## src/rtl/letter_pool_if.sv

```systemverilog
// Bundle of frame, generator, keypress, renderer and status signals for letter_pool.
// Strobes: frame_tick and key_valid are single-cycle pulses with no back-pressure; a strobe the pool cannot take is dropped.
interface letter_pool_if #(parameter int SLOTS = 8);
  localparam int IDX_W = $clog2(SLOTS);

  logic             frame_tick;
  logic [7:0]       gen_ch;
  logic [2:0]       gen_speed;
  logic [8:0]       gen_x;
  logic [9:0]       gen_y;
  logic             key_valid;
  logic [7:0]       key_ch;
  logic [IDX_W-1:0] rd_idx;
  logic             rd_active;
  logic [7:0]       rd_ch;
  logic [8:0]       rd_x;
  logic [9:0]       rd_y;
  logic             hit;
  logic             miss;
  logic             busy;
  logic [15:0]      score;
  logic [7:0]       miss_cnt;
  logic [4:0]       active_cnt;

  modport master (
    output frame_tick, gen_ch, gen_speed, gen_x, gen_y, key_valid, key_ch, rd_idx,
    input  rd_active, rd_ch, rd_x, rd_y, hit, miss, busy, score, miss_cnt, active_cnt
  );

  modport slave (
    input  frame_tick, gen_ch, gen_speed, gen_x, gen_y, key_valid, key_ch, rd_idx,
    output rd_active, rd_ch, rd_x, rd_y, hit, miss, busy, score, miss_cnt, active_cnt
  );
endinterface

```

## src/rtl/letter_pool.sv

```systemverilog
// Pool of falling letters: per-frame move scan, periodic spawn, keypress hits, miss/score counters.
// Optional macro LETTER_POOL_DUP_CHECK_EN rejects spawns whose letter is already on screen.
module letter_pool #(
  parameter int         SLOTS        = 8,
  parameter int         SPAWN_FRAMES = 30,
  parameter logic [8:0] BOTTOM_X     = 9'd440
) (
  input  logic         clk,
  input  logic         rst_n,
  letter_pool_if.slave bus,
  output logic [1:0]   dbg_state
);
  localparam int IDX_W = $clog2(SLOTS);

  typedef enum logic [1:0] {ST_IDLE = 2'd0, ST_MOVE = 2'd1, ST_SPAWN = 2'd2} state_e;

  state_e           state_q, state_d;
  logic [IDX_W-1:0] idx_q, idx_d;
  logic [7:0]       spawn_cnt_q, spawn_cnt_d;
  logic             pend_q, pend_d;
  logic [7:0]       pend_ch_q, pend_ch_d;
  logic [15:0]      score_q, score_d;
  logic [7:0]       miss_cnt_q, miss_cnt_d;
  logic [4:0]       active_cnt_q, active_cnt_d;
  logic             hit_q, hit_d, miss_q, miss_d;

  logic       active_q [SLOTS];
  logic       active_d [SLOTS];
  logic [7:0] ch_q     [SLOTS];
  logic [7:0] ch_d     [SLOTS];
  logic [2:0] speed_q  [SLOTS];
  logic [2:0] speed_d  [SLOTS];
  logic [8:0] x_q      [SLOTS];
  logic [8:0] x_d      [SLOTS];
  logic [9:0] y_q      [SLOTS];
  logic [9:0] y_d      [SLOTS];

  logic       key_go, key_found, free_found, dup;
  logic [7:0] key_val;
  logic [9:0] step;
  logic [4:0] sum;

  always_comb begin
    state_d     = state_q;
    idx_d       = idx_q;
    spawn_cnt_d = spawn_cnt_q;
    pend_d      = pend_q;
    pend_ch_d   = pend_ch_q;
    score_d     = score_q;
    miss_cnt_d  = miss_cnt_q;
    hit_d       = 1'b0;
    miss_d      = 1'b0;
    active_d    = active_q;
    ch_d        = ch_q;
    speed_d     = speed_q;
    x_d         = x_q;
    y_d         = y_q;
    key_go      = 1'b0;
    key_val     = 8'd0;
    key_found   = 1'b0;
    free_found  = 1'b0;
    dup         = 1'b0;
    step        = 10'd0;
    sum         = 5'd0;

    // A key arriving while the scan/spawn runs is held until IDLE; a second one is dropped.
    if (state_q != ST_IDLE && !pend_q && bus.key_valid) begin
      pend_d    = 1'b1;
      pend_ch_d = bus.key_ch;
    end

    case (state_q)
      ST_IDLE: begin
        if (pend_q) begin
          key_go  = 1'b1;
          key_val = pend_ch_q;
          pend_d  = 1'b0;
        end else if (bus.key_valid) begin
          key_go  = 1'b1;
          key_val = bus.key_ch;
        end
        if (key_go) begin
          for (int i = 0; i < SLOTS; i++) begin
            if (!key_found && active_q[i] && ch_q[i] == key_val) begin
              key_found   = 1'b1;
              active_d[i] = 1'b0;
            end
          end
        end
        if (key_found) begin
          hit_d = 1'b1;
          if (score_q != 16'hFFFF) score_d = score_q + 16'd1;
        end
        if (bus.frame_tick) begin
          state_d = ST_MOVE;
          idx_d   = '0;
        end
      end
      ST_MOVE: begin
        if (active_q[idx_q]) begin
          step = {1'b0, x_q[idx_q]} + {7'd0, speed_q[idx_q]};
          if (step >= {1'b0, BOTTOM_X}) begin
            active_d[idx_q] = 1'b0;
            miss_d          = 1'b1;
            if (miss_cnt_q != 8'hFF) miss_cnt_d = miss_cnt_q + 8'd1;
          end else begin
            x_d[idx_q] = step[8:0];
          end
        end
        if (idx_q == IDX_W'(SLOTS - 1)) state_d = ST_SPAWN;
        else                            idx_d   = idx_q + 1'b1;
      end
      ST_SPAWN: begin
        state_d = ST_IDLE;
        if (spawn_cnt_q == 8'(SPAWN_FRAMES - 1)) begin
          spawn_cnt_d = 8'd0;
`ifdef LETTER_POOL_DUP_CHECK_EN
          for (int i = 0; i < SLOTS; i++) begin
            if (active_q[i] && ch_q[i] == bus.gen_ch) dup = 1'b1;
          end
`endif
          if (!dup) begin
            for (int i = 0; i < SLOTS; i++) begin
              if (!free_found && !active_q[i]) begin
                free_found  = 1'b1;
                active_d[i] = 1'b1;
                ch_d[i]     = bus.gen_ch;
                speed_d[i]  = bus.gen_speed;
                x_d[i]      = bus.gen_x;
                y_d[i]      = bus.gen_y;
              end
            end
          end
        end else begin
          spawn_cnt_d = spawn_cnt_q + 8'd1;
        end
      end
      default: state_d = ST_IDLE;
    endcase

    for (int i = 0; i < SLOTS; i++) sum = sum + {4'd0, active_d[i]};
    active_cnt_d = sum;
  end

  always_ff @(posedge clk or negedge rst_n) begin
    if (!rst_n) begin
      state_q      <= ST_IDLE;
      idx_q        <= '0;
      spawn_cnt_q  <= 8'd0;
      pend_q       <= 1'b0;
      pend_ch_q    <= 8'd0;
      score_q      <= 16'd0;
      miss_cnt_q   <= 8'd0;
      active_cnt_q <= 5'd0;
      hit_q        <= 1'b0;
      miss_q       <= 1'b0;
      for (int i = 0; i < SLOTS; i++) begin
        active_q[i] <= 1'b0;
        ch_q[i]     <= 8'd0;
        speed_q[i]  <= 3'd0;
        x_q[i]      <= 9'd0;
        y_q[i]      <= 10'd0;
      end
    end else begin
      state_q      <= state_d;
      idx_q        <= idx_d;
      spawn_cnt_q  <= spawn_cnt_d;
      pend_q       <= pend_d;
      pend_ch_q    <= pend_ch_d;
      score_q      <= score_d;
      miss_cnt_q   <= miss_cnt_d;
      active_cnt_q <= active_cnt_d;
      hit_q        <= hit_d;
      miss_q       <= miss_d;
      active_q     <= active_d;
      ch_q         <= ch_d;
      speed_q      <= speed_d;
      x_q          <= x_d;
      y_q          <= y_d;
    end
  end

  always_comb begin
    bus.rd_active = 1'b0;
    bus.rd_ch     = 8'd0;
    bus.rd_x      = 9'd0;
    bus.rd_y      = 10'd0;
    if (int'(bus.rd_idx) < SLOTS) begin
      bus.rd_active = active_q[bus.rd_idx];
      bus.rd_ch     = ch_q[bus.rd_idx];
      bus.rd_x      = x_q[bus.rd_idx];
      bus.rd_y      = y_q[bus.rd_idx];
    end
  end

  assign bus.hit        = hit_q;
  assign bus.miss       = miss_q;
  assign bus.busy       = (state_q != ST_IDLE);
  assign bus.score      = score_q;
  assign bus.miss_cnt   = miss_cnt_q;
  assign bus.active_cnt = active_cnt_q;
  assign dbg_state      = state_q;
endmodule

```

## src/flat_wrapper.sv

```systemverilog
// flat-port wrapper written by rule: the top's interface ports become plain ports
module letter_pool_flat 
#(
  parameter int         SLOTS        = 8,
  parameter int         SPAWN_FRAMES = 30,
  parameter logic [8:0] BOTTOM_X     = 9'd440
)
  (clk, rst_n, dbg_state, bus_frame_tick, bus_gen_ch, bus_gen_speed, bus_gen_x, bus_gen_y, bus_key_valid, bus_key_ch, bus_rd_idx, bus_rd_active, bus_rd_ch, bus_rd_x, bus_rd_y, bus_hit, bus_miss, bus_busy, bus_score, bus_miss_cnt, bus_active_cnt);
  letter_pool_if #(.SLOTS(SLOTS)) bus_i ();
  input  logic clk;
  input  logic rst_n;
  output logic [1:0] dbg_state;
  input wire logic [$bits(bus_i.frame_tick)-1:0] bus_frame_tick;
  input wire logic [$bits(bus_i.gen_ch)-1:0] bus_gen_ch;
  input wire logic [$bits(bus_i.gen_speed)-1:0] bus_gen_speed;
  input wire logic [$bits(bus_i.gen_x)-1:0] bus_gen_x;
  input wire logic [$bits(bus_i.gen_y)-1:0] bus_gen_y;
  input wire logic [$bits(bus_i.key_valid)-1:0] bus_key_valid;
  input wire logic [$bits(bus_i.key_ch)-1:0] bus_key_ch;
  input wire logic [$bits(bus_i.rd_idx)-1:0] bus_rd_idx;
  output wire logic [$bits(bus_i.rd_active)-1:0] bus_rd_active;
  output wire logic [$bits(bus_i.rd_ch)-1:0] bus_rd_ch;
  output wire logic [$bits(bus_i.rd_x)-1:0] bus_rd_x;
  output wire logic [$bits(bus_i.rd_y)-1:0] bus_rd_y;
  output wire logic [$bits(bus_i.hit)-1:0] bus_hit;
  output wire logic [$bits(bus_i.miss)-1:0] bus_miss;
  output wire logic [$bits(bus_i.busy)-1:0] bus_busy;
  output wire logic [$bits(bus_i.score)-1:0] bus_score;
  output wire logic [$bits(bus_i.miss_cnt)-1:0] bus_miss_cnt;
  output wire logic [$bits(bus_i.active_cnt)-1:0] bus_active_cnt;
  assign bus_i.frame_tick = bus_frame_tick;
  assign bus_i.gen_ch = bus_gen_ch;
  assign bus_i.gen_speed = bus_gen_speed;
  assign bus_i.gen_x = bus_gen_x;
  assign bus_i.gen_y = bus_gen_y;
  assign bus_i.key_valid = bus_key_valid;
  assign bus_i.key_ch = bus_key_ch;
  assign bus_i.rd_idx = bus_rd_idx;
  assign bus_rd_active = bus_i.rd_active;
  assign bus_rd_ch = bus_i.rd_ch;
  assign bus_rd_x = bus_i.rd_x;
  assign bus_rd_y = bus_i.rd_y;
  assign bus_hit = bus_i.hit;
  assign bus_miss = bus_i.miss;
  assign bus_busy = bus_i.busy;
  assign bus_score = bus_i.score;
  assign bus_miss_cnt = bus_i.miss_cnt;
  assign bus_active_cnt = bus_i.active_cnt;
  letter_pool #(.SLOTS(SLOTS), .SPAWN_FRAMES(SPAWN_FRAMES), .BOTTOM_X(BOTTOM_X)) u_core (.clk(clk), .rst_n(rst_n), .bus(bus_i), .dbg_state(dbg_state));
endmodule
```

## config.mk

```make
export PLATFORM = ihp-sg13g2
export DESIGN_NAME = letter_pool_flat
export DESIGN_NICKNAME = d
export VERILOG_FILES = /design/src/rtl/letter_pool_if.sv /design/src/rtl/letter_pool.sv /design/src/flat_wrapper.sv
export SDC_FILE = /design/constraint.sdc
export NUM_CORES = 1
export LEC_CHECK = 0
export BUFFER_PORTS_ARGS = -buffer_cell sg13g2_buf_1
export CORE_MARGIN = 20
export CORE_UTILIZATION = 60
export CTS_CLUSTER_DIAMETER = 120
export DETAILED_ROUTE_END_ITERATION = 7
export MAX_ROUTING_LAYER = Metal4
export PLACE_DENSITY = 0.83
export SLEW_MARGIN = 20
export SYNTH_ARGS = -nofsm -noshare
export SYNTH_HDL_FRONTEND = slang
export SYNTH_SLANG_ARGS = --single-unit
```

## constraint.sdc

```tcl
create_clock -name clk -period 3.3 [get_ports clk]
set_input_delay 0.33 -clock clk [delete_from_list [all_inputs] [get_ports clk]]
set_output_delay 0.33 -clock clk [all_outputs]
set_load 0.03 [all_outputs]
```

## ihp-sg13g2_excerpts/config.mk

```make
# Excerpt of ihp-sg13g2/config.mk
# The design's config.mk overrides what is set with ?=.
export DONT_USE_CELLS += \
sg13g2_lgcp_1 \
sg13g2_sighold \
sg13g2_slgcp_1 \
sg13g2_dfrbp_2
export CORE_MARGIN ?= 17.5
export PLACE_DENSITY ?= 0.65
export MIN_ROUTING_LAYER    ?= Metal2
export MAX_ROUTING_LAYER    ?= Metal5
```

## ihp-sg13g2_excerpts/tech.lef

```lef
# Excerpt of ihp-sg13g2/lef/sg13g2_tech.lef
LAYER Metal1
  TYPE ROUTING ;
  DIRECTION HORIZONTAL ;
  PITCH 0.42 ;
  WIDTH 0.16 ;
END Metal1
LAYER Metal2
  TYPE ROUTING ;
  DIRECTION VERTICAL ;
  PITCH 0.48 ;
  WIDTH 0.20 ;
END Metal2
LAYER Metal3
  TYPE ROUTING ;
  DIRECTION HORIZONTAL ;
  PITCH 0.42 ;
  WIDTH 0.20 ;
END Metal3
LAYER Metal4
  TYPE ROUTING ;
  DIRECTION VERTICAL ;
  PITCH 0.48 ;
  WIDTH 0.20 ;
END Metal4
LAYER Metal5
  TYPE ROUTING ;
  DIRECTION HORIZONTAL ;
  PITCH 0.42 ;
  WIDTH 0.20 ;
END Metal5
# Excerpt of ihp-sg13g2/lef/sg13g2_stdcell.lef
SITE CoreSite
  CLASS CORE ;
  SIZE 0.48 BY 3.78 ;
END CoreSite
```

## ihp-sg13g2_excerpts/setRC.tcl

```tcl
# Excerpt of ihp-sg13g2/setRC.tcl
# Resistance in kohm and capacitance in pF, per um of wire. Final timing uses extracted values instead.
set_layer_rc -layer Metal2 -resistance 2.53519E-03 -capacitance 1.69121E-04
set_layer_rc -layer Metal3 -resistance 1.54329E-03 -capacitance 1.82832E-04
set_layer_rc -layer Metal4 -resistance 6.31424E-04 -capacitance 1.66454E-04
set_layer_rc -layer Metal5 -resistance 6.84051E-04 -capacitance 8.57431E-05
set_wire_rc -signal -resistance 2.07259E-03 -capacitance 1.73072E-04
set_wire_rc -clock -resistance 2.48603E-03 -capacitance 1.44812E-04
```

## ihp-sg13g2_excerpts/cells.lib

```liberty
/* Excerpt of the cell library that the flow read, with its values unchanged. It holds, for a
   selection of cell families, the type with the most instances after synthesis of the first run. It
   also covers part of the worst setup path after layout of the first run. Delay tables are given
   for some arcs of that path, cut to the rows and columns near its slews and loads. Of an arc's
   conditions, only those that set its delay on the path are kept. Everything else is left out. */
/* ihp-sg13g2/lib/sg13g2_stdcell_typ_1p20V_25C.lib */
library (sg13g2_stdcell_typ_1p20V_25C) {
  delay_model : table_lookup;
  capacitive_load_unit (1,pf);
  leakage_power_unit : "1pW";
  time_unit : "1ns";
  voltage_unit : "1V";
  input_threshold_pct_fall : 50;
  input_threshold_pct_rise : 50;
  nom_temperature : 25;
  nom_voltage : 1.2;
  output_threshold_pct_fall : 50;
  output_threshold_pct_rise : 50;
  slew_lower_threshold_pct_fall : 20;
  slew_lower_threshold_pct_rise : 20;
  slew_upper_threshold_pct_fall : 80;
  slew_upper_threshold_pct_rise : 80;
  operating_conditions (sg13g2_stdcell_typ_1p20V_25C) {
    process : 1;
    temperature : 25;
    voltage : 1.2;
  }
  lu_table_template (TIMING_DELAY_7x7ds1) {
    variable_1 : input_net_transition;
    variable_2 : total_output_net_capacitance;
  }
  cell (sg13g2_a22oi_1) {
    area : 10.8486;
    pin (Y) {
      direction : "output";
      function : "!((A1*A2)+(B1*B2))";
      timing () {
        related_pin : "B1";
        timing_sense : negative_unate;
        timing_type : combinational;
        when : "(A1 * !A2)";
        cell_fall (TIMING_DELAY_7x7ds1) {
          index_1 ("0.0966, 0.174");
          index_2 ("0.0234, 0.039");
          values ( \
            "0.169775, 0.234439", \
            "0.201356, 0.269038" \
          );
        }
      }
    }
    pin (A1) {
      direction : "input";
      capacitance : 0.00310361;
    }
    pin (A2) {
      direction : "input";
      capacitance : 0.00309569;
    }
    pin (B1) {
      direction : "input";
      capacitance : 0.00303787;
    }
    pin (B2) {
      direction : "input";
      capacitance : 0.00301539;
    }
  }
  cell (sg13g2_buf_1) {
    area : 7.2576;
    cell_leakage_power : 110.317;
    pin (X) {
      direction : "output";
      function : "A";
      timing () {
        related_pin : "A";
        timing_sense : positive_unate;
        timing_type : combinational;
        cell_fall (TIMING_DELAY_7x7ds1) {
          index_1 ("0.0186, 0.0966");
          index_2 ("0.001, 0.0234, 0.039, 0.0648");
          values ( \
            "0.0526983, 0.107891, 0.142774, 0.200168", \
            "0.0854813, 0.142136, 0.177085, 0.234525" \
          );
        }
      }
    }
    pin (A) {
      direction : "input";
      capacitance : 0.00226339;
    }
  }
  cell (sg13g2_dfrbpq_1) {
    area : 48.9888;
    cell_leakage_power : 510.516;
    pin (Q) {
      direction : "output";
      function : "IQ";
      timing () {
        related_pin : "CLK";
        timing_sense : non_unate;
        timing_type : rising_edge;
        cell_fall (TIMING_DELAY_7x7ds1) {
          index_1 ("0.0186, 0.0966");
          index_2 ("0.001, 0.0234, 0.039");
          values ( \
            "0.154285, 0.209118, 0.243731", \
            "0.191894, 0.246853, 0.281603" \
          );
        }
      }
    }
    pin (CLK) {
      direction : "input";
      capacitance : 0.00276968;
    }
    pin (D) {
      direction : "input";
      capacitance : 0.00141962;
    }
    pin (RESET_B) {
      direction : "input";
      capacitance : 0.00508666;
    }
    ff (IQ,IQN) {
      clear : "RESET_B'";
      clocked_on : "CLK";
      next_state : "D";
    }
  }
  cell (sg13g2_mux2_1) {
    area : 18.144;
    cell_leakage_power : 246.339;
    pin (X) {
      direction : "output";
      function : "(!S*A0)+(S*A1)";
    }
    pin (A0) {
      direction : "input";
      capacitance : 0.00278055;
    }
    pin (A1) {
      direction : "input";
      capacitance : 0.00288461;
    }
    pin (S) {
      direction : "input";
      capacitance : 0.00505031;
    }
  }
  cell (sg13g2_nand4_1) {
    area : 10.8864;
    pin (Y) {
      direction : "output";
      function : "!(A*B*C*D)";
      timing () {
        related_pin : "D";
        timing_sense : negative_unate;
        timing_type : combinational;
        cell_fall (TIMING_DELAY_7x7ds1) {
          index_1 ("0.0186, 0.0966, 0.174, 0.3294");
          index_2 ("0.001, 0.0234");
          values ( \
            "0.0829563, 0.26089", \
            "0.108794, 0.289985", \
            "0.1265, 0.313436", \
            "0.15249, 0.354015" \
          );
        }
      }
    }
    pin (A) {
      direction : "input";
      capacitance : 0.00287103;
    }
    pin (B) {
      direction : "input";
      capacitance : 0.00301034;
    }
    pin (C) {
      direction : "input";
      capacitance : 0.00302907;
    }
    pin (D) {
      direction : "input";
      capacitance : 0.00299934;
    }
  }
  cell (sg13g2_or2_1) {
    area : 9.072;
    pin (X) {
      direction : "output";
      function : "(A+B)";
      timing () {
        related_pin : "A";
        timing_sense : positive_unate;
        timing_type : combinational;
        cell_fall (TIMING_DELAY_7x7ds1) {
          index_1 ("0.0186, 0.0966, 0.174");
          index_2 ("0.001, 0.0234, 0.039");
          values ( \
            "0.0927283, 0.157376, 0.193404", \
            "0.122088, 0.187558, 0.223618", \
            "0.142595, 0.209748, 0.246085" \
          );
        }
      }
    }
    pin (A) {
      direction : "input";
      capacitance : 0.00246875;
    }
    pin (B) {
      direction : "input";
      capacitance : 0.00229712;
    }
  }
  cell (sg13g2_xnor2_1) {
    area : 14.5152;
    pin (Y) {
      direction : "output";
      function : "!(A^B)";
      timing () {
        related_pin : "A";
        timing_sense : non_unate;
        timing_type : combinational;
        cell_rise (TIMING_DELAY_7x7ds1) {
          index_1 ("0.0186, 0.0966, 0.174, 0.3294");
          index_2 ("0.001, 0.0234, 0.039");
          values ( \
            "0.0543961, 0.186415, 0.276347", \
            "0.0819378, 0.218583, 0.308879", \
            "0.0990472, 0.246367, 0.337443", \
            "0.12188, 0.295512, 0.392438" \
          );
        }
      }
    }
    pin (A) {
      direction : "input";
      capacitance : 0.00562179;
    }
    pin (B) {
      direction : "input";
      capacitance : 0.00508831;
    }
  }
}
```

Word-level counts from Yosys, hierarchy flattened
Cells that the tools add are included.

operators by class
  bitwise gates (word level) = 5
  magnitude comparators = 4
  reduce and logical (&&, ||, !) cells = 71
  muxes and demuxes = 124
  equal/unequal tests = 28
  add/sub/neg operators = 12

operators with widths
  kind                                            count
  2-to-1 mux 72 bit                               3
  case mux 72 bit (2 select lines)                1
  2-to-1 mux 9 bit                                13
  2-to-1 mux 8 bit                                10
  2-to-1 mux 1 bit                                76
  bitwise mux 72 bit                              1
  equality test 8 bit                             8
  binary-select mux 9 bit (select 3 bit)          2
  AND reduction 5 bit                             8
  adder 5 x 1 -> 5 bit                            6
  binary-select mux 10 bit (select 3 bit)         1
  AND reduction 3 bit                             10
  demux 9 bit (select 3 bit)                      1
  logical AND 1 bit                               25
  binary-select mux 8 bit (select 3 bit)          1
  case mux 8 bit (3 select lines)                 1
  logical NOT 1 bit                               22
  2-to-1 mux 10 bit                               2
  != test 2 x 1 -> 1 bit (second input constant)  10
  adder 16 x 1 -> 16 bit (second input constant)  1
  adder 8 x 1 -> 8 bit (second input constant)    2
  != test 16 bit (second input constant)          1
  2-to-1 mux 3 bit                                4
  adder 9 x 3 -> 10 bit                           1
  25 further kinds                                34

word-level totals
  register bits after elaboration = 301
  word-level logic and storage cells = 294
  output and inout bits = 62
  input bits = 45

Depth between registers and ports, before layout
Gate-level depths: netlist of the first run.

  depth in word-level cells = 57
  mapped depth = 20
  mapped depth without buffers = 15

Worst setup path before layout of the first run
No wires, ideal clock.

  path type = input port to flip-flop
  start = input port bus_key_valid
  end = register u_core.active_cnt_q[2], in the netlist u_core.bus.active_cnt[2]
  data required time = 3.162 ns
  arrival = 2.392 ns
  library setup time = 0.138 ns
  path buffers = 6
  cell stages on the path = 20
  path slack = 0.770 ns
  path through = buf_8 buf_8 inv_4 nor4_1 a221oi_1 or4_1 buf_2 o21ai_1 buf_1 nand2b_1 o21ai_1 a22oi_1 buf_8 xnor2_1 xnor2_1 xnor2_1 a21oi_2 or2_1 buf_4 a221oi_1

RTL lines
  element               RTL line            text
  start, declared       flat_wrapper.sv:18  input wire logic [$bits(bus_i.key_valid)-1:0] bus_key_valid;
  end signal, assigned  letter_pool.sv:172  active_cnt_q <= active_cnt_d;
  end, declared         letter_pool.sv:24   logic [4:0] active_cnt_q, active_cnt_d;

Final worst setup path of the first run
  start = register u_core.pend_q
  end = register u_core.active_cnt_q[2], in the netlist u_core.bus.active_cnt[2]

between the ends
  word-level cells in the longest chain between the ends = 50
  elaborated cells between the ends (all ways) = 72
  classes of those cells = 7 x add/sub; 8 x eq/ne; 35 x mux; 22 x reduce/logical

ends and longest elaborated chain
  element                            RTL line            text
  start, declared                    letter_pool.sv:20   logic pend_q, pend_d;
  start signal, assigned             letter_pool.sv:168  pend_q <= pend_d;
  2-to-1 mux 8 bit                   letter_pool.sv:74   if (pend_q) begin
  2-to-1 mux 8 bit                   letter_pool.sv:72   case (state_q)
  equality test 8 bit                letter_pool.sv:84   if (!key_found && active_q[i] && ch_q[i] == key_val) begin
  logical AND 1 bit                  letter_pool.sv:84
  2-to-1 mux 1 bit                   letter_pool.sv:84
  2-to-1 mux 1 bit                   letter_pool.sv:82   if (key_go) begin
  2-to-1 mux 1 bit                   letter_pool.sv:72
  logical NOT 1 bit                  letter_pool.sv:84
  [34 not listed]                    --
  2-to-1 mux 1 bit                   letter_pool.sv:72
  logical NOT 1 bit                  letter_pool.sv:84
  logical AND 1 bit (2 in series)    letter_pool.sv:84
  2-to-1 mux 1 bit                   letter_pool.sv:84
  2-to-1 mux 8 bit *                 letter_pool.sv:82
  case mux 8 bit (3 select lines) *  letter_pool.sv:72
  adder 5 x 1 -> 5 bit *             letter_pool.sv:141  for (int i = 0; i < SLOTS; i++) sum = sum + {4'd0, active_d[i]};
  net u_core.active_cnt_d[2]         letter_pool.sv:24

The timed path passes the listed nets; every way through them passes the cells marked *. The select of a mux whose other input is x is not followed.
A chain may end at the register's enable or synchronous reset.

The excerpt's cells in the synthesized netlist of the first run
instances and area
  library cell      count  total area (µm²)
  mux2_1            306    5,552.1
  dfrbpq_1          300    14,696.6
  buf_1             158    1,146.7
  xnor2_1           78     1,132.2
  a22oi_1           20     217.0
  nand4_1           18     196.0
  or2_1             12     108.9
  other types (32)  651    8,251.9
  total             1,543  31,301.3

Worst setup path after layout of the first run, arc by arc
Loads are pin plus wire capacitance. Wire resistance can move a delay away from a plain table lookup.

launch
  path type = flip-flop to flip-flop
  clock arrival at the launching flip-flop = 0.3104 ns

arcs
  library cell  pins      transitions   wire delay to the input (ns)  slew at the input (ns)  fanout  load (pF)  arc delay (ns)
  dfrbpq_1      CLK to Q  rise to fall  0.0000                        0.0280                  8       0.0263     0.2201
  buf_1         A to X    fall to fall  0.0001                        0.0863                  6       0.0292     0.1505
  nand3b_1      A_N to Y  fall to fall  0.0002                        0.0966                  4       0.0215     0.2339
  nand2_1       B to Y    fall to rise  0.0003                        0.2042                  6       0.0422     0.2393
  xnor2_1       B to Y    rise to rise  0.0008                        0.2015                  1       0.0055     0.1411
  nand4_1       D to Y    rise to fall  0.0001                        0.1080                  1       0.0060     0.1516
  nor4_1        D to Y    fall to rise  0.0001                        0.1099                  3       0.0144     0.2618
  nand2b_1      B to Y    rise to fall  0.0001                        0.2927                  1       0.0056     0.1202
  o21ai_1       A2 to Y   fall to rise  0.0001                        0.0760                  1       0.0138     0.1731
  a22oi_1       B1 to Y   rise to fall  0.0003                        0.1702                  6       0.0251     0.2068
  xnor2_1       A to Y    fall to rise  0.0003                        0.1741                  2       0.0122     0.1725
  xnor2_1       A to Y    rise to rise  0.0001                        0.1473                  3       0.0160     0.1891
  xnor2_1       A to Y    rise to rise  0.0002                        0.1634                  3       0.0210     0.2267
  a21oi_2       A2 to Y   rise to fall  0.0001                        0.2042                  3       0.0114     0.1202
  or2_1         A to X    fall to fall  0.0001                        0.0712                  3       0.0128     0.1469
  a221oi_1      A1 to Y   fall to rise  0.0000                        0.0560                  1       0.0030     0.1379

end of the path
  arrival = 3.2051 ns
  data required time = 3.4609 ns
  path slack = 0.2558 ns

==> results.rst, run 1 <==
.. list-table::
   :header-rows: 1

   * - Metric
     - Value
   * - Clock skew after layout
     - between 10 and 15 ps
   * - Number of max-fanout violations in the final report
     - 0
   * - TritonCTS clock tree
     - done
   * - Worst endpoint required time
     - between 3000 and 4000 ps
   * - Setup repair after global routing missed its margin
     - no
   * - Max rail drop VDD
     - slightly above 5000 µV
   * - Final Hold Vio Count
     - 0
   * - Total track usage
     - between 10% and 20%
   * - Fmax
     - 328 MHz
   * - Leading cell types in the layout, fill and taps excluded
     - 306 x sg13g2_mux2_1, 300 x sg13g2_dfrbpq_1, 260 x sg13g2_buf_1
   * - Number of max-slew violations in the final report
     - 0
   * - Power density of the placed cells
     - between 300 and 400 mW/mm²
   * - Routed length per instance
     - approximately 38 µm
   * - Area delta synth->final
     - 6.70%
   * - Maximum clock path buffer count
     - 3
   * - Post-route setup TNS
     - 0 ps
   * - Antenna Nets Post-Route
     - 0
   * - Fraction of layout instances using a drive strength above 1
     - 5.08%
   * - Cell Rows
     - 59
   * - Hold Path Cell Cnt
     - 3
   * - Die height
     - approximately 270 µm
   * - Worst setup path category
     - reg2reg
   * - Clock root buffer master
     - sg13g2_buf_8
   * - Fin crit period
     - a little over 3000 ps
   * - Kind of end point of the critical path
     - flip-flop
   * - Reg-to-reg slack, setup
     - 260 ps
   * - Antenna diode count
     - 0
   * - Sequential share of the synthesized area
     - a little under half
   * - Number of DRC violations after detailed-routing iteration 0
     - around 830
   * - Synth cell types
     - 39
   * - Count of H-tree levels built during CTS
     - 3
   * - Period Utilization, post-route
     - just over 90%
   * - Critical path arrival
     - around 3200 ps
   * - Number of clock buffers inserted by TritonCTS
     - 47
   * - Tap cell count
     - 0
   * - # port buffers
     - between 100 and 150
   * - Maximum number of pins on one net before global-route repair
     - 9
   * - Endpoint of the most critical register-to-register path
     - u_core.bus.active_cnt[2]
   * - Placer congestion estimate
     - about 0.68
   * - Net total in the final layout
     - roughly 1700
   * - Yosys top cell area share
     - a little under half
   * - Mean instance size in the synthesized netlist
     - roughly 20 µm²
   * - Dominant cells by area after synthesis
     - sg13g2_dfrbpq_1 47%, sg13g2_mux2_1 18%, sg13g2_mux4_1 7.8%, sg13g2_buf_1 3.7%, sg13g2_xnor2_1 3.6%
   * - Biggest fanout along the worst timing path
     - 8
   * - Type of the worst min-delay path
     - in2reg
   * - Final count of negative-setup-slack endpoints
     - 0
   * - Via/cell ratio
     - 7.40
   * - Die width
     - roughly 270 µm
   * - Startpoint of the worst-slack reg-to-reg timing path
     - u_core.pend_q
   * - Resized cells post-CTS
     - 0
   * - Die footprint
     - between 0.07 and 0.08 mm²
   * - Area of all placed cells without fillers
     - ~0.033 mm²
   * - TritonRoute pass-1 iters
     - 5
   * - Power after layout
     - approximately 0.012 W
   * - Clock-pin slew on the worst setup and hold paths
     - about 30 ps
   * - Initial core utilization
     - around three fifths
   * - DPL Wire Length
     - ~47000 µm
   * - R2r worst-path depth
     - 15
   * - Synthesis Warnings
     - 1
   * - Leftover overflow at the end of global routing
     - 0
   * - Routed WL
     - 62300 µm
   * - Initial antenna violation count
     - 0
   * - Tightest Pin Transition
     - between 600 and 700 ps
   * - Run status
     - complete, no violations
   * - Area of the core region
     - between 0.05 and 0.06 mm²
   * - Post-cts hold buffer count
     - 0
   * - Post-synthesis cell count
     - 1543
   * - Net count of the mapped netlist
     - between 1500 and 2000
   * - Total placed instance area
     - 0.0313 mm²
   * - Post-Place Cells
     - between 1500 and 2000
   * - DRC violations left
     - 0
   * - Launch instance of the worst min-delay path
     - bus_key_ch[6]
   * - Wire length of the first global-routing pass
     - between 90000 and 100000 µm
   * - DR vias
     - 12200
   * - Hold Path Sink
     - u_core.pend_ch_q[6]
   * - Non-filler cells in the finished layout
     - ~1700
   * - Total I/O pin count
     - between 100 and 150
   * - Area leader, netlist
     - sg13g2_dfrbpq_1
   * - Most used flip-flop cell after synthesis
     - sg13g2_dfrbpq_1
   * - Insertion delay of the later-clocked pin in the worst-skew pair
     - ~310 ps
   * - Post-Syn Area
     - around 0.031 mm²
   * - Num Clock Sinks
     - 300
   * - Leakage Power
     - between 1000 and 1500 nW
   * - Via count of the first global-routing pass
     - about 13000
   * - Synthesis-stage register bit count
     - 300
   * - Maximum Capacitance Violations
     - 0
   * - CP Launch Type
     - flip-flop
   * - Slew headroom
     - about 73%
   * - Most frequent standard cell in the layout excluding fill and tap cells
     - sg13g2_mux2_1
worst max path at each step:
stage | from | endpoint | slack, ps | cells past startpoint
3_3_place_gp | bus_key_valid | u_core.bus.active_cnt[2] | 310 | 16
6_report | u_core.pend_q | u_core.bus.active_cnt[2] | 260 | 15
2_1_floorplan | bus_key_valid | u_core.bus.active_cnt[2] | 770 | 20
5_1_grt | u_core.pend_q | u_core.bus.active_cnt[2] | 20 | 15
3_5_place_dp | bus_key_valid | u_core.bus.active_cnt[2] | 50 | 16
4_1_cts | u_core.pend_q | u_core.bus.active_cnt[2] | 300 | 15
state kept, by name, indices dropped and copies added, names as in the netlist, 2 cells and up:
name / cells
u_core.bus.active_cnt: 4
u_core.bus.miss_cnt: 8
u_core.x_q: 72
u_core.bus.score: 16
u_core.pend_ch_q: 8
u_core.dbg_state: 2
u_core.speed_q: 24
u_core.y_q: 80
u_core.active_q: 8
u_core.idx_q: 3
u_core.ch_q: 64
u_core.spawn_cnt_q: 8
timing repair:
| action | 4_1_cts | 5_1_grt |
|---|---|---|
| setup endpoints to repair | 0 | 1 |
| hold endpoints to repair | 0 | 0 |
| setup buffers | 0 | 2 |
cell families after synthesis:
logic type | count (synthesis) | synth area share, %
xor gates and xnor gates | 103 | 4.78
DFF | 300 | 47.0
muxes | 370 | 25.5
buffers and inverters | 247 | 6.85
other | 1 | 0.0232
and+or+nand+nor | 329 | 9.73
AOI/OAI and AO/OA | 193 | 6.15
final cells by class:
| class | count | area [µm²] |
|---|---|---|
| Clock buffer | 49 | 2030 |
| Clock inverter | 1 | 10.9 |
| Fill cell | 2247 | 17500 |
| Inverter | 37 | 212 |
| Multi-Input combinational cell | 995 | 14500 |
| Sequential cell | 300 | 14700 |
| Tie cell | 1 | 7.26 |
| Timing Repair Buffer | 270 | 1990 |
stage by stage:
stage	util, %	worst slack, ps	hold slack [ps]
after floorplan	-	770	261
after global placement	61.6	313	271
after detailed placement	61.6	50.4	277
after CTS	65.7	296	224
after global routing	65.7	15.5	231
final	65.7	256	247
per-layer routing:
metal / track usage, % / wire length, µm / part of all wire, %
Metal2: 26.4 / 30500 / 49
Metal3: 18.2 / 28800 / 46
Metal4: 0.674 / 3000 / 4.8
Metal5: - / 0 / 0
synthesized netlist by cell type, types with 3 or more instances:
master           count
sg13g2_nand3b_1     14
sg13g2_a21o_1       14
sg13g2_buf_8        12
sg13g2_a221oi_1     12
sg13g2_buf_2        26
sg13g2_and4_1        6
sg13g2_nand4_1      18
sg13g2_mux2_1      306
sg13g2_and3_1       11
sg13g2_inv_2         3
sg13g2_nor3_1       20
sg13g2_nor4_1       12
sg13g2_a21oi_1      32
sg13g2_and2_1       22
sg13g2_xor2_1       25
sg13g2_nor2_2        3
sg13g2_nor2b_1      29
sg13g2_buf_1       158
sg13g2_nand3_1      39
sg13g2_inv_1        33
sg13g2_or2_1        12
sg13g2_mux4_1       64
sg13g2_buf_4        12
sg13g2_nor2_1       46
sg13g2_xnor2_1      78
sg13g2_a21oi_2       4
sg13g2_nand2b_1     20
sg13g2_o21ai_1     111
sg13g2_dfrbpq_1    300
sg13g2_nand2_2       9
sg13g2_nand2_1      61
sg13g2_a22oi_1      20
where the power goes:
part	switching (W)	internal (W)
clock network	0.00106	0.00196
registers	0.000326	0.00560
logic	0.00164	0.00133
total	0.00302	0.00889
critical path, stage by stage, from the launching register on:
cell             delay (ps)
sg13g2_dfrbpq_1         220
sg13g2_buf_1            150
sg13g2_nand3b_1         230
sg13g2_nand2_1          240
sg13g2_xnor2_1          140
sg13g2_nand4_1          150
sg13g2_nor4_1           260
sg13g2_nand2b_1         120
sg13g2_o21ai_1          170
sg13g2_a22oi_1          210
sg13g2_xnor2_1          170
sg13g2_xnor2_1          190
sg13g2_xnor2_1          230
sg13g2_a21oi_2          120
sg13g2_or2_1            150
sg13g2_a221oi_1         140
Note: power is estimated with default switching activity, not from simulation.
==> run 2: changes to the inputs <==
PLACE_DENSITY = 0.79   (was 0.83)
==> results.rst, run 2 (synthesis results as in run 1) <==
.. list-table::
   :header-rows: 1

   * - Metric
     - Value
   * - Run status
     - complete, no violations
   * - Total track usage
     - 15.2% (-0.12 points)
   * - Kind of end point of the critical path
     - flip-flop
   * - Worst endpoint required time
     - 3460 ps (about the same)
   * - Hold Path Sink
     - u_core.pend_ch_q[6]
   * - Final count of negative-setup-slack endpoints
     - 0 (unchanged)
   * - Clock-pin slew on the worst setup and hold paths
     - 30 ps (about the same)
   * - TritonRoute pass-1 iters
     - 4 (-1)
   * - Maximum Capacitance Violations
     - 0 (unchanged)
   * - Num Clock Sinks
     - 300 (unchanged)
   * - Number of max-fanout violations in the final report
     - 0 (unchanged)
   * - Number of max-slew violations in the final report
     - 0 (unchanged)
   * - Hold Path Cell Cnt
     - 3 (unchanged)
   * - Total I/O pin count
     - 107 (unchanged)
   * - Fraction of layout instances using a drive strength above 1
     - 5.14% (+0.057 points)
   * - Resized cells post-CTS
     - 0 (unchanged)
   * - Most flop-heavy register
     - u_core.y_q
   * - Area delta synth->final
     - 6.74% (about the same)
   * - DR vias
     - 12200 (+0.065%)
   * - Clock root buffer master
     - sg13g2_buf_8
   * - Initial core utilization
     - 61.6% (unchanged)
   * - Clock skew after layout
     - 17.5 ps (+6.48 ps)
   * - Maximum clock path buffer count
     - 3 (unchanged)
   * - Endpoint of the most critical register-to-register path
     - u_core.bus.active_cnt[2]
   * - DPL Wire Length
     - 46700 µm (-0.65%)
   * - Largest registers ranked by flip-flop count
     - u_core.y_q (80), u_core.x_q (72), u_core.ch_q (64)
   * - Setup slack at placement
     - 206 ps (+156 ps)
   * - Power density of the placed cells
     - 357 mW/mm² (+0.21%)
   * - Total placed instance area
     - 0.0314 mm² (about the same)
   * - Period Utilization, post-route
     - 91.3% (-0.93 points)
   * - Placer congestion estimate
     - 0.657 (-3.2%)
   * - Type of the worst min-delay path
     - in2reg
   * - Largest register FFs
     - 80 (unchanged)
   * - Routed WL
     - 62000 µm (-0.41%)
   * - Final Hold Vio Count
     - 0 (unchanged)
   * - Maximum number of pins on one net before global-route repair
     - 9 (unchanged)
   * - # port buffers
     - 105 (unchanged)
   * - Area of all placed cells without fillers
     - 0.0334 mm² (about the same)
   * - Fmax
     - 332 MHz (+1.0%)
   * - Die width
     - 268 µm (unchanged)
   * - Initial antenna violation count
     - 0 (unchanged)
   * - Leading cell types in the layout, fill and taps excluded
     - 306 x sg13g2_mux2_1, 300 x sg13g2_dfrbpq_1, 260 x sg13g2_buf_1
   * - Number of DRC violations after detailed-routing iteration 0
     - 704 (-15%)
   * - Post-route setup TNS
     - 0 ps (unchanged)
   * - Slew headroom
     - 72.6% (-0.70 points)
   * - Wire length of the first global-routing pass
     - 93100 µm (-1.7%)
   * - Leakage Power
     - 1330 nW (-0.15%)
   * - Setup WS post-layout
     - 287 ps (+30.7 ps)
   * - Count of H-tree levels built during CTS
     - 3 (unchanged)
   * - R2r worst-path depth
     - 15 (unchanged)
   * - Most frequent standard cell in the layout excluding fill and tap cells
     - sg13g2_mux2_1
   * - Die footprint
     - 0.0720 mm² (unchanged)
   * - Via count of the first global-routing pass
     - 12500 (-2.0%)
   * - Area of the core region
     - 0.0508 mm² (unchanged)
   * - Routed length per instance
     - 37.5 µm (-0.47%)
   * - TritonCTS clock tree
     - done
   * - Antenna Nets Post-Route
     - 0 (unchanged)
   * - Cell Rows
     - 59 (unchanged)
   * - Reg-to-reg slack, setup
     - 290 ps (+30 ps)
   * - Worst setup path category
     - reg2reg
   * - Final core utilization
     - 65.7% (about the same)
   * - Post-cts hold buffer count
     - 0 (unchanged)
   * - Launch instance of the worst min-delay path
     - bus_key_ch[6]
   * - DRC violations left
     - 0 (unchanged)
   * - CP Launch Type
     - flip-flop
   * - Antenna diode count
     - 0 (unchanged)
   * - Die height
     - 268 µm (unchanged)
   * - Via/cell ratio
     - 7.40 (about the same)
   * - Insertion delay of the later-clocked pin in the worst-skew pair
     - 320 ps (about the same)
   * - Max rail drop VDD
     - 4290 µV (-17%)
   * - Post-CTS Setup Inserts
     - 0 (unchanged)
   * - Setup repair after global routing missed its margin
     - no
   * - Net total in the final layout
     - 1698 (+0.059%)
   * - Leftover overflow at the end of global routing
     - 0 (unchanged)
   * - Critical path arrival
     - 3170 ps (-40 ps)
   * - Startpoint of the worst-slack reg-to-reg timing path
     - u_core.idx_q[0]
   * - Tap cell count
     - 0 (unchanged)
   * - Biggest fanout along the worst timing path
     - 8 (unchanged)
   * - Fin crit period
     - 3010 ps (-30.7 ps)
   * - Number of clock buffers inserted by TritonCTS
     - 47 (unchanged)
   * - Tightest Pin Transition
     - 687 ps (+17.5 ps)
-- run 2: worst max-delay path by stage --
stage               startpoint                       end  slack, ps  depth (start not counted)
6_report       u_core.idx_q[0]  u_core.bus.active_cnt[2]        290                         15
5_1_grt          u_core.pend_q  u_core.bus.active_cnt[2]          8                         16
4_1_cts        u_core.idx_q[0]  u_core.bus.active_cnt[2]        310                         15
3_5_place_dp     bus_key_valid  u_core.bus.active_cnt[2]        210                         16
3_3_place_gp     bus_key_valid  u_core.bus.active_cnt[2]        360                         16
2_1_floorplan    bus_key_valid  u_core.bus.active_cnt[2]        770                         20
-- run 2: metal layers --
| metal | global-route usage (%) | up-vias | wire length (µm) |
|---|---|---|---|
| Metal4 | 0.417 | 0 | 2730 |
| Metal1 | - | 5931 | - |
| Metal3 | 18.5 | 444 | 28900 |
| Metal5 | - | - | 0 |
| Metal2 | 25.9 | 5870 | 30400 |
-- run 2: critical path, cell delays in order (launching register included) --
cell	delay (ps)
sg13g2_dfrbpq_1	300
sg13g2_buf_1	210
sg13g2_mux2_1	200
sg13g2_mux4_1	180
sg13g2_a221oi_1	200
sg13g2_or2_1	180
sg13g2_o21ai_1	110
sg13g2_a21oi_2	170
sg13g2_nor3_2	70
sg13g2_a22oi_1	230
sg13g2_xnor2_1	190
sg13g2_xnor2_1	170
sg13g2_xnor2_1	230
sg13g2_a21oi_2	120
sg13g2_or2_1	150
sg13g2_a221oi_1	160
-- run 2: metrics by stage --
stage	power, W	cells	hold slack (ps)
after global routing	0.0123	1654	221
after CTS	0.0119	1651	236
after global placement	0.00880	1601	272
after floorplan	0.00828	1543	261
final	0.0119	1654	254
after detailed placement	0.00886	1601	275
-- run 2: where the power goes --
| part | total, W | switching (W) | internal (W) |
|---|---|---|---|
| registers | 0.00593 | 0.000333 | 0.00560 |
| logic | 0.00299 | 0.00165 | 0.00134 |
| clock network | 0.00302 | 0.00106 | 0.00196 |
-- run 2: cell type report --
type                    instances  area (µm²)
flip-flops and latches        300       14700
tie cells                       1        7.26
fillers                      2262       17400
multi-input cells             995       14500
clock buffers                  49        2030
inverters                      37         212
repair buffers                271        2000
clock inverters                 1        10.9
==> run 3: changes to the inputs <==
CELL_PAD_IN_SITES_DETAIL_PLACEMENT = 1   (was unset)
CELL_PAD_IN_SITES_GLOBAL_PLACEMENT = 1   (was unset)
CORE_UTILIZATION = 51   (was 60)
PLACE_DENSITY = 0.8   (was 0.79)
==> results.rst, run 3 (synthesis results as in run 1) <==
.. list-table::
   :header-rows: 1

   * - Metric
     - Value
   * - Run status
     - complete, no violations
   * - Biggest fanout along the worst timing path
     - 8 (unchanged)
   * - Count of H-tree levels built during CTS
     - 3 (unchanged)
   * - Leading cell types in the layout, fill and taps excluded
     - 306 x sg13g2_mux2_1, 300 x sg13g2_dfrbpq_1, 258 x sg13g2_buf_1
   * - DR vias
     - 12200 (-0.049%)
   * - Die footprint
     - 0.0828 mm² (+15%)
   * - Largest registers ranked by flip-flop count
     - u_core.y_q (80), u_core.x_q (72), u_core.ch_q (64)
   * - Wire length of the first global-routing pass
     - 101000 µm (+8.9%)
   * - Type of the worst min-delay path
     - in2reg
   * - DPL Wire Length
     - 50500 µm (+8.3%)
   * - Leakage Power
     - 1730 nW (+30%)
   * - Area of all placed cells without fillers
     - 0.0334 mm² (about the same)
   * - Total placed instance area
     - 0.0314 mm² (about the same)
   * - Maximum number of pins on one net before global-route repair
     - 9 (unchanged)
   * - Initial core utilization
     - 52.3% (-9.2 points)
   * - Maximum clock path buffer count
     - 3 (unchanged)
   * - Post-CTS Setup Inserts
     - 0 (unchanged)
   * - Setup repair after global routing missed its margin
     - no
   * - Final Hold Vio Count
     - 0 (unchanged)
   * - Max rail drop VDD
     - 6110 µV (+42%)
   * - Worst endpoint required time
     - 3480 ps (+20 ps)
   * - Initial antenna violation count
     - 0 (unchanged)
   * - Power after layout
     - 0.0120 W (+0.35%)
   * - Sequential cell area
     - 0.0147 mm² (unchanged)
   * - Final count of negative-setup-slack endpoints
     - 0 (unchanged)
   * - Net total in the final layout
     - 1695 (-0.18%)
   * - Area of the core region
     - 0.0598 mm² (+18%)
   * - Via/cell ratio
     - 7.41 (+0.13%)
   * - Total track usage
     - 14.5% (-0.68 points)
   * - Slew headroom
     - 78.4% (+5.8 points)
   * - Routed length per instance
     - 40.6 µm (+8.3%)
   * - Resized cells post-CTS
     - 0 (unchanged)
   * - Leftover overflow at the end of global routing
     - 0 (unchanged)
   * - Clock-pin slew on the worst setup and hold paths
     - 30 ps (about the same)
   * - Period Utilization, post-route
     - 91.4% (+0.097 points)
   * - Most flop-heavy register
     - u_core.y_q
   * - Antenna Nets Post-Route
     - 0 (unchanged)
   * - Most frequent standard cell in the layout excluding fill and tap cells
     - sg13g2_mux2_1
   * - # port buffers
     - 105 (unchanged)
   * - Area occupied by multi-input gates
     - 0.0145 mm² (unchanged)
   * - Number of max-slew violations in the final report
     - 0 (unchanged)
   * - DRC violations left
     - 0 (unchanged)
   * - Num Clock Sinks
     - 300 (unchanged)
   * - TritonRoute pass-1 iters
     - 4 (unchanged)
   * - Number of max-fanout violations in the final report
     - 0 (unchanged)
   * - Fraction of layout instances using a drive strength above 1
     - 5.09% (-0.051 points)
   * - Fmax
     - 331 MHz (-0.11%)
   * - Post-route setup TNS
     - 0 ps (unchanged)
   * - CP Launch Type
     - flip-flop
   * - Die height
     - 288 µm (+7.2%)
   * - Post-cts hold buffer count
     - 0 (unchanged)
   * - TritonCTS clock tree
     - done
   * - Fill cell instance count of the final layout
     - 3550 (+57%)
   * - Die width
     - 288 µm (+7.2%)
   * - Number of clock buffers inserted by TritonCTS
     - 47 (unchanged)
   * - Maximum Capacitance Violations
     - 0 (unchanged)
   * - Total I/O pin count
     - 107 (unchanged)
   * - Clock root buffer master
     - sg13g2_buf_8
   * - Fin crit period
     - 3020 ps (+3.20 ps)
   * - Antenna diode count
     - 0 (unchanged)
   * - Tightest Pin Transition
     - 542 ps (-145 ps)
   * - Clock skew after layout
     - 14.7 ps (-2.82 ps)
   * - Power density of the placed cells
     - 359 mW/mm² (+0.38%)
   * - Critical path arrival
     - 3200 ps (+30 ps)
   * - Routed WL
     - 67100 µm (+8.1%)
   * - Placer congestion estimate
     - 0.641 (-2.5%)
   * - Area delta synth->final
     - 6.71% (about the same)
   * - Largest register FFs
     - 80 (unchanged)
   * - Via count of the first global-routing pass
     - 13200 (+5.9%)
   * - Cell Rows
     - 64 (+8.5%)
   * - Number of DRC violations after detailed-routing iteration 0
     - 598 (-15%)
   * - Worst setup path category
     - reg2reg
   * - Tap cell count
     - 0 (unchanged)
   * - Insertion delay of the later-clocked pin in the worst-skew pair
     - 320 ps (about the same)
   * - Kind of end point of the critical path
     - flip-flop
==> run 3: changes by cell type in the layout (fill, tap and decap cells not counted), sizes merged <==
cell,previous run,this run
buf,320,317
==> run 3: cell type report <==
class                   count  share of cell area (%)
clock buffers              49                    6.07
clock inverters             1                  0.0326
inverters                  37                   0.636
multi-input cells         995                    43.3
flip-flops and latches    300                    44.0
tie cells                   1                  0.0217
repair buffers            268                    5.96
==> run 3: path summary, 6_finish.rpt <==
check / start / endpoint / slack, ps / depth (start not counted)
worst max register to register: u_core.pend_q / u_core.bus.active_cnt[1] / 280 / 17
max in group asynchronous: rst_n / u_core.x_q[70] / 1910 / 5
min in group asynchronous: rst_n / u_core.ch_q[47] / 690 / 2
worst max-delay path: u_core.pend_q / u_core.bus.active_cnt[1] / 280 / 17
worst min register to register: u_core.spawn_cnt_q[0] / u_core.spawn_cnt_q[0] / 280 / 1
worst min-delay path: bus_key_ch[6] / u_core.pend_ch_q[6] / 260 / 3
==> run 3: layer usage <==
layer	global-route usage [%]	vias to the layer above	part of all wire [%]	wire length (µm)
Metal1	-	5930	-	-
Metal2	25.8	6024	52	34700
Metal3	17.0	285	45	30400
Metal4	0.177	0	2.8	1900
Metal5	-	-	0	0
==> run 3: critical path, stage by stage, from the launching register on <==
cell	delay [ps]
sg13g2_dfrbpq_1	230
sg13g2_buf_1	190
sg13g2_buf_1	180
sg13g2_nand3b_1	130
sg13g2_nand2_1	220
sg13g2_xnor2_1	120
sg13g2_nand3_1	120
sg13g2_nor4_1	300
sg13g2_nand2b_1	150
sg13g2_o21ai_1	150
sg13g2_a22oi_1	120
sg13g2_buf_1	160
sg13g2_nor2b_1	130
sg13g2_and2_1	120
sg13g2_nor3_1	120
sg13g2_nand3_1	100
sg13g2_a221oi_1	190
sg13g2_xor2_1	130
==> run 3: power by group <==
group          total [W]  switching (W)  internal [W]
registers        0.00592       0.000327       0.00560
clock network    0.00305        0.00109       0.00196
logic            0.00300        0.00167       0.00134
total             0.0120        0.00308       0.00889
==> run 3: per-stage QoR <==
step                worst slack, ps  std cells  utilization [%]  hold slack, ps
floorplan                       770       1543                -             261
global placement                421       1601             52.4             275
detailed placement              344       1601             52.4             281
CTS                             369       1651             55.9             230
global route                   33.2       1651             55.9             249
finish                          283       1651             55.9             255
